File: src/rtl/mult_div_unit.sv
// Iterative 32-cycle multiply/divide unit holding the architectural HI/LO registers.
// state | meaning
// IDLE  | waiting for issue; MTHI/MTLO complete here in one cycle
// RUN   | one multiply or divide iteration per edge, 32 edges total
module mult_div_unit #(
    parameter int WIDTH = 32
) (
    input  logic             clk,
    input  logic             rst,
    input  logic             start,
    input  logic [2:0]       op,
    input  logic [WIDTH-1:0] rs_val,
    input  logic [WIDTH-1:0] rt_val,
    output logic             busy,
    output logic             done,
    output logic [WIDTH-1:0] hi,
    output logic [WIDTH-1:0] lo
);

    localparam logic [2:0] OP_MULT  = 3'd0;
    localparam logic [2:0] OP_MULTU = 3'd1;
    localparam logic [2:0] OP_DIV   = 3'd2;
    localparam logic [2:0] OP_DIVU  = 3'd3;
    localparam logic [2:0] OP_MTHI  = 3'd4;
    localparam logic [2:0] OP_MTLO  = 3'd5;

    typedef enum logic {S_IDLE, S_RUN} state_t;

    state_t             r_state;
    logic [5:0]         r_cnt;
    logic               r_done;
    logic [WIDTH-1:0]   r_hi;
    logic [WIDTH-1:0]   r_lo;
    logic               r_is_mul;
    logic               r_neg_q;
    logic               r_neg_r;
    logic               r_div0;
    logic [WIDTH-1:0]   r_rs_orig;
    logic [WIDTH-1:0]   r_operand;
    logic [WIDTH-1:0]   r_work_hi;
    logic [WIDTH-1:0]   r_work_lo;

    logic               w_is_signed;
    logic [WIDTH-1:0]   w_rs_abs;
    logic [WIDTH-1:0]   w_rt_abs;
    logic [WIDTH:0]     w_add;
    logic [WIDTH:0]     w_trial;
    logic [WIDTH-1:0]   w_next_hi;
    logic [WIDTH-1:0]   w_next_lo;
    logic [2*WIDTH-1:0] w_prod;
    logic [WIDTH-1:0]   w_res_hi;
    logic [WIDTH-1:0]   w_res_lo;

    assign w_is_signed = (op == OP_MULT) || (op == OP_DIV);
    assign w_rs_abs    = (w_is_signed && rs_val[WIDTH-1]) ? -rs_val : rs_val;
    assign w_rt_abs    = (w_is_signed && rt_val[WIDTH-1]) ? -rt_val : rt_val;

    // Multiply: work_hi:work_lo is the product register with the multiplier
    // shifting out of the bottom. Divide: work_hi is the partial remainder,
    // work_lo shifts the dividend out and the quotient in.
    assign w_add   = {1'b0, r_work_hi} + {1'b0, (r_work_lo[0] ? r_operand : '0)};
    assign w_trial = {r_work_hi, r_work_lo[WIDTH-1]} - {1'b0, r_operand};

    always_comb begin
        w_next_hi = r_work_hi;
        w_next_lo = r_work_lo;
        if (r_is_mul) begin
            w_next_hi = w_add[WIDTH:1];
            w_next_lo = {w_add[0], r_work_lo[WIDTH-1:1]};
        end else if (!w_trial[WIDTH]) begin
            w_next_hi = w_trial[WIDTH-1:0];
            w_next_lo = {r_work_lo[WIDTH-2:0], 1'b1};
        end else begin
            w_next_hi = {r_work_hi[WIDTH-2:0], r_work_lo[WIDTH-1]};
            w_next_lo = {r_work_lo[WIDTH-2:0], 1'b0};
        end
    end

    assign w_prod = {w_next_hi, w_next_lo};

    always_comb begin
        w_res_hi = w_next_hi;
        w_res_lo = w_next_lo;
        if (r_is_mul) begin
            {w_res_hi, w_res_lo} = r_neg_q ? -w_prod : w_prod;
        end else if (r_div0) begin
            w_res_hi = r_rs_orig;
            w_res_lo = '1;
        end else begin
            w_res_lo = r_neg_q ? -w_next_lo : w_next_lo;
            w_res_hi = r_neg_r ? -w_next_hi : w_next_hi;
        end
    end

    always_ff @(posedge clk) begin
        r_done <= 1'b0;
        if (rst) begin
            r_state   <= S_IDLE;
            r_cnt     <= '0;
            r_hi      <= '0;
            r_lo      <= '0;
            r_is_mul  <= 1'b0;
            r_neg_q   <= 1'b0;
            r_neg_r   <= 1'b0;
            r_div0    <= 1'b0;
            r_rs_orig <= '0;
            r_operand <= '0;
            r_work_hi <= '0;
            r_work_lo <= '0;
        end else begin
            case (r_state)
                S_IDLE: begin
                    if (start) begin
                        case (op)
                            OP_MULT, OP_MULTU, OP_DIV, OP_DIVU: begin
                                r_state   <= S_RUN;
                                r_cnt     <= '0;
                                r_is_mul  <= ~op[1];
                                r_neg_q   <= w_is_signed && (rs_val[WIDTH-1] ^ rt_val[WIDTH-1]);
                                r_neg_r   <= (op == OP_DIV) && rs_val[WIDTH-1];
                                r_div0    <= op[1] && (rt_val == '0);
                                r_rs_orig <= rs_val;
                                r_work_hi <= '0;
                                r_operand <= op[1] ? w_rt_abs : w_rs_abs;
                                r_work_lo <= op[1] ? w_rs_abs : w_rt_abs;
                            end
                            OP_MTHI: r_hi <= rs_val;
                            OP_MTLO: r_lo <= rs_val;
                            default: ;
                        endcase
                    end
                end
                S_RUN: begin
                    r_work_hi <= w_next_hi;
                    r_work_lo <= w_next_lo;
                    r_cnt     <= r_cnt + 6'd1;
                    if (r_cnt == 6'd31) begin
                        r_state <= S_IDLE;
                        r_cnt   <= '0;
                        r_done  <= 1'b1;
                        r_hi    <= w_res_hi;
                        r_lo    <= w_res_lo;
                    end
                end
                default: r_state <= S_IDLE;
            endcase
        end
    end

    assign busy = (r_state == S_RUN);
    assign done = r_done;
    assign hi   = r_hi;
    assign lo   = r_lo;

endmodule

File: config.mk
export PLATFORM = asap7
export DESIGN_NAME = mult_div_unit
export DESIGN_NICKNAME = d
export VERILOG_FILES = /design/src/rtl/mult_div_unit.sv
export SDC_FILE = /design/constraint.sdc
export NUM_CORES = 1
export LEC_CHECK = 0
export BUFFER_PORTS_ARGS = -buffer_cell BUFx2_ASAP7_75t_R
export CAP_MARGIN = 20
export CELL_PAD_IN_SITES_DETAIL_PLACEMENT = 0
export CELL_PAD_IN_SITES_GLOBAL_PLACEMENT = 2
export CORE_MARGIN = 1.5
export CORE_UTILIZATION = 35
export CORNER = BC
export DETAILED_ROUTE_END_ITERATION = 16
export PLACE_DENSITY_LB_ADDON = 0.1
export SETUP_SLACK_MARGIN = 50.0
export SYNTH_ARGS = -nofsm -noshare
export SYNTH_HDL_FRONTEND = slang
export SYNTH_SLANG_ARGS = --single-unit
File: constraint.sdc
# times in ps, capacitances in fF
create_clock -name clk -period 1200 [get_ports clk]
set_clock_uncertainty 5 [all_clocks]
set_input_delay 180 -clock clk [delete_from_list [all_inputs] [get_ports clk]]
set_output_delay 180 -clock clk [all_outputs]
set_load 5 [all_outputs]
* Yosys cells after proc, flatten, opt, wreduce, memory -nomap -nowiden
Index checks and enable logic that the tools add are counted.
Word-level totals: register bits 204, output and inout port bits 66, word-level logic and storage cells 88
Cells by class: $add $sub $neg 8, equal/unequal tests 11, muxes and demuxes 39, bitwise operators 3, reduce and logical (&&, ||, !) cells 14
Operator list (number):
- two-way mux 32 bit | 24
- case mux 32 bit (2 select lines) | 4
- negator 32 bit | 4
- two-way mux 64 bit | 1
- negator 64 bit | 1
- adder 32 x 32 -> 33 bit | 1
- subtractor 33 x 32 -> 33 bit | 1
- logical NOT 32 bit | 1
- two-way mux 6 bit | 3
- case mux 6 bit (2 select lines) | 1
- AND reduction 3 bit | 3
- != test 2 x 1 -> 1 bit, second input constant | 4
- adder 6 x 1 -> 6 bit, second input constant | 1
- equality test 3 x 2 -> 1 bit, second input constant | 2
- equality test 3 bit, second input constant | 2
- equality test 6 x 5 -> 1 bit, second input constant | 1
- logical AND 1 bit | 5
- two-way mux 1 bit | 5
- OR reduction 4 bit | 1
- equality test 3 x 1 -> 1 bit, second input constant | 1
- logical NOT 3 bit | 1
- != test 2 bit, second input constant | 1
- NOT 1 bit | 2
- case mux 1 bit (2 select lines) | 1
- other kinds (4) | 4

* Longest topological paths before layout
depth after elaboration 9, depth in mapped cells 25, gate-level depth less buffers 18

* Worst setup path after synthesis
No wires, ideal clock.
path kind register to register, start register r_work_lo[0], end register r_hi[28] (netlist: hi[28]), arrival time 593.0 ps, data required time 1179.6 ps, path slack 586.6 ps, cell stages (with the launch flop) 26, buffers on the path 7, cells stage by stage DFFHQNx1 > BUFx2 > BUFx2 > BUFx2 > BUFx2 > BUFx2 > BUFx2 > OR2x2 > FAx1 > INVx1 > OR4x1 > OA21x2 > AO31x2 > AO21x1 > OA21x2 > OAI21x1 > AND3x1 > OR4x1 > BUFx2 > AND4x1 > AND5x1 > AND4x1 > AO21x1 > XNOR2x2 > NAND2x1 > AO32x1
Between the ends: cells in the longest elaborated chain, start to end 9
RTL lines:
- start, declared | RTL line 41 | logic [WIDTH-1:0] r_work_lo;
- start signal, assigned | RTL line 125 | r_work_lo <= op[1] ? w_rs_abs : w_rt_abs;
- start signal, assigned | RTL line 135 | r_work_lo <= w_next_lo;
- two-way mux 32 bit | RTL line 61 | assign w_add = {1'b0, r_work_hi} + {1'b0, (r_work_lo[0] ? r_operand : '0)};
- adder 32 x 32 -> 33 bit | RTL line 61
- two-way mux 32 bit | RTL line 67 | if (r_is_mul) begin
- negator 32 bit | RTL line 91 | w_res_hi = r_neg_r ? -w_next_hi : w_next_hi;
- two-way mux 32 bit | RTL line 91
- two-way mux 32 bit | RTL line 86 | end else if (r_div0) begin
- two-way mux 32 bit (*) | RTL line 84 | if (r_is_mul) begin
- two-way mux 32 bit (*) | RTL line 137 | if (r_cnt == 6'd31) begin
- case mux 32 bit (2 select lines) (*) | RTL line 111 | case (r_state)
- end signal, assigned | RTL line 127 | OP_MTHI: r_hi <= rs_val;
- end signal, assigned | RTL line 141 | r_hi <= w_res_hi;
- end, declared | RTL line 32 | logic [WIDTH-1:0] r_hi;
Every way passes the cells marked *; elsewhere a longest branch is shown, timed or not. The select of a mux whose other input is x is not followed. A chain may end at the register's enable or synchronous reset.

* Worst setup path in the final report
start register r_operand[0], end register r_hi[27] (netlist: hi[27])
Between the ends: cells in the longest elaborated chain, start to end 9
RTL lines:
- start, declared | RTL line 39 | logic [WIDTH-1:0] r_operand;
- start signal, assigned | RTL line 124 | r_operand <= op[1] ? w_rt_abs : w_rs_abs;
- subtractor 33 x 32 -> 33 bit or two-way mux 32 bit (tied branches) | RTL line 62, 61
- two-way mux 32 bit or adder 32 x 32 -> 33 bit (tied branches) | RTL line 70, 61
- two-way mux 32 bit | RTL line 67
- negator 32 bit | RTL line 91
- two-way mux 32 bit | RTL line 91
- two-way mux 32 bit | RTL line 86
- two-way mux 32 bit (*) | RTL line 84
- two-way mux 32 bit (*) | RTL line 137
- case mux 32 bit (2 select lines) (*) | RTL line 111
Marked as above.

==> impl_metrics.csv <==
group,metric,value,unit
outcome,run_status,"complete, but fails checks",
outcome,failed_checks,"max-slew violations",
setup_path,r2r-end,"hi[27]$_SDFFE_PP0P_",
setup_path,cp-end-kind,"register",
yosys,syn_inst,2733,
die,die_h,33.4,um
yosys,synth.distinct_cells,49,
global_routing,grt_overflow,0,
yosys,synthTopCellsByArea,"DFFHQNx1, XNOR2x2, AND2x2, AO21x1, NAND2x1",
yosys,synthMostInstantiatedCell,"AND2x2",
yosys,yosys_warnings,1,
yosys,synth_area_leader_cell,"DFFHQNx1",
routing,wirelength,11100,um
clocking,cts-resized-gates,0,
clocking,path_clk_slew,13,ps
final_layout,diodes,0,
yosys,synth-main-ff-cell,"DFFHQNx1",
die,dieWidth,33.4,um
clocking,ctsHoldBuffers,0,
setup_path,r2r_setup_slack,563,ps
sta,fin_setup_tns,0,ps
routing,route.detailed.drc,0,
clocking,cts_tree,"done",
die,core-area,918,sq um
yosys,yosys-top-cells-count,"AND2x2, XNOR2x2, AO21x1",
clocking,cts_buffers,15,
routing,drtIter0Drc,598,
setup_path,max_stage_delay,62,ps
yosys,ys_seq_area_share,18.4,%
setup_path,worstPathCellList,"INVx1, AND2x2, FAx1, MAJx2, MAJx2, AO21x1, AO221x1, AOI21x1, XNOR2x2, AOI211x1, AOI211x1, AND4x1, AND4x2, AND3x1, AO21x1, XNOR2x2, AO211x2, AO32x1",
routing,vias,26500,
clocking,cts.sinks,204,
sta,max_freq,1570,MHz
final_layout,finalNetCount,2748,
setup_path,cp.required,1249,ps
place,numPortBuffers,135,
sta,drv_slew,23,
die,io_pins,136,
clocking,cts_root_buf,"BUFx8",
worst_hold_path,min_to,"lo[15]$_SDFFE_PP0P_",
routing,ant_nets,0,
setup_path,worstPathArrival,686,ps
routing,routed_via_density,8.95,
place,gp_congestion,0.608,
yosys,syn_area,323,sq um
global_routing,grt_max_degree,101,
yosys,synthArstFlopShare,0,%
worst_hold_path,hold_path_depth,1,
global_routing,grt_pass1_vias,22600,
clocking,cts_buffer_depth,3,
sta,hold_viol_final,0,
setup_path,cp-start-kind,"register",
global_routing,grt_use_total,11.4,%
setup_path,cpMaxStageDelayCell,"DFFHQNx1",
job,cap_viol_max_count,0,
place,place_worst_setup_slack,546,ps
sta,worst_pin_slew,359,ps
setup_path,reg2reg_depth,18,
worst_hold_path,min_from,"lo[15]$_SDFFE_PP0P_",
clocking,cts_setup_buffers,0,
final_layout,syn_to_final_growth,2.71,%
sta,holdWs,35.4,ps
die,die-area,1110,sq um
sta,fin_crit,637,ps
setup_path,r2r_start,"r_operand[0]$_SDFFE_PP0P_",
clocking,insertion_delay,68,ps
yosys,synth_top_area_share,18.4,%
sta,worst_slack,563,ps
routing,drt-wirelength-per-cell,3.73,um
clocking,htreeDepth,1,
die,start_util,35.2,%
sta,rsz0062_at_grt,"false",
sta,period_share,53.1,%
setup_path,crit_type,"reg -> reg",
die,rows,112,
sta,report.final.setup_viol,0,
setup_path,crit_fanout,25,
place,dpl.hpwl,8400,um
yosys,synth_nets,2805,
yosys,synth_seq_cells,204,
worst_hold_path,hold_class,"reg -> reg",
yosys,syn_avg_cell_area,0.118,sq um
final_layout,drive_gt1_share,42.5,%
global_routing,grt_pass1_wl,15400,um
routing,dr.pass1.iters,4,
sta,slew_headroom,-12.1,%
## layout by cell type (no fill, tap or decap), types with 40 or more instances in the layout
| cell type | instances |
|---|---|
| AND2x2 | 235 |
| XNOR2x2 | 227 |
| AO21x1 | 222 |
| DFFHQNx1 | 200 |
| INVx1 | 181 |
| NAND2x1 | 168 |
| OA21x2 | 136 |
| BUFx2 | 134 |
| NOR2x1 | 130 |
| OR3x1 | 121 |
| OA211x2 | 112 |
| AND3x1 | 108 |
| OR2x2 | 80 |
| OAI21x1 | 62 |
| AND4x1 | 48 |
| AOI211x1 | 43 |
| AO221x1 | 43 |
| XOR2x2 | 42 |
| AOI21x1 | 42 |
| OAI22x1 | 40 |
## flip-flops by register name (all words and copies together), names as in the netlist
name,count
r_work_lo,32
lo,32
r_div0,1
busy,1
hi,32
r_cnt,6
r_neg_r,1
r_rs_orig,32
done,1
r_work_hi,32
r_neg_q,1
r_is_mul,1
r_operand,32
## layout make-up
class,instances,area (sq um)
Fill cell,4659,586
Multi-Input combinational cell,2110,237
Sequential cell,204,59.6
Timing Repair Buffer,150,11.8
Inverter,195,8.75
Tap cell,281,8.19
Clock buffer,20,5.63
Clock inverter,4,0.423
## cells by family (layout without fill, tap and decap cells)
family	count (synthesis)	in the layout	share of synthesized area, %
buf+inv	419	369	8.08
simple gates	973	973	27.6
fa+ha+maj	28	28	1.18
xor+xnor	274	274	13.6
compound gates	835	835	31.1
flops	204	204	18.4
## critical path, delay by kind of cell (launching register included)
| kind | cells | cell delay [ps] |
|---|---|---|
| buffers and inverters | 1 | 24 |
| AOI/OAI and AO/OA | 8 | 231 |
| xor gates and xnor gates | 2 | 83 |
| DFF | 1 | 62 |
| and+or+nand+nor | 4 | 125 |
| adders and majority gates | 3 | 70 |
## stage by stage
stage | util [%] | std cells | area, sq um
after floorplan | - | 2733 | 323
after global placement | 35.4 | 2938 | 325
after detailed placement | 35.4 | 2939 | 325
after CTS | 36.1 | 2963 | 331
after global routing | 36.1 | 2964 | 332
final | 36.1 | 2964 | 332
## per-layer routing
metal / up-vias / part of all wire, % / track usage (%) / wire, um
M6: 0 / 0 / 0 / 0
M7: - / 0 / 0 / 0
M1: 9546 / - / - / -
M4: 140 / 7.2 / 2.41 / 797
M2: 15500 / 43 / 28.3 / 4790
M5: 0 / 1.7 / 1.33 / 183
M3: 1364 / 48 / 23.0 / 5300
## worst max path at each step
stage                                         start                         end  slack [ps]
final                     r_operand[0]$_SDFFE_PP0P_         hi[27]$_SDFFE_PP0P_         563
after global routing      r_operand[0]$_SDFFE_PP0P_         hi[27]$_SDFFE_PP0P_         551
after CTS                 r_operand[0]$_SDFFE_PP0P_         hi[27]$_SDFFE_PP0P_         576
after detailed placement                  rs_val[2]  r_operand[30]$_SDFFE_PP0P_         546
after global placement                    rs_val[2]  r_operand[30]$_SDFFE_PP0P_         546
after floorplan           r_work_lo[0]$_SDFFE_PP0P_         hi[28]$_SDFFE_PP0P_         587
Power is not shown: default switching activity piles up to over one toggle a cycle in this logic, so the estimate is an artifact.
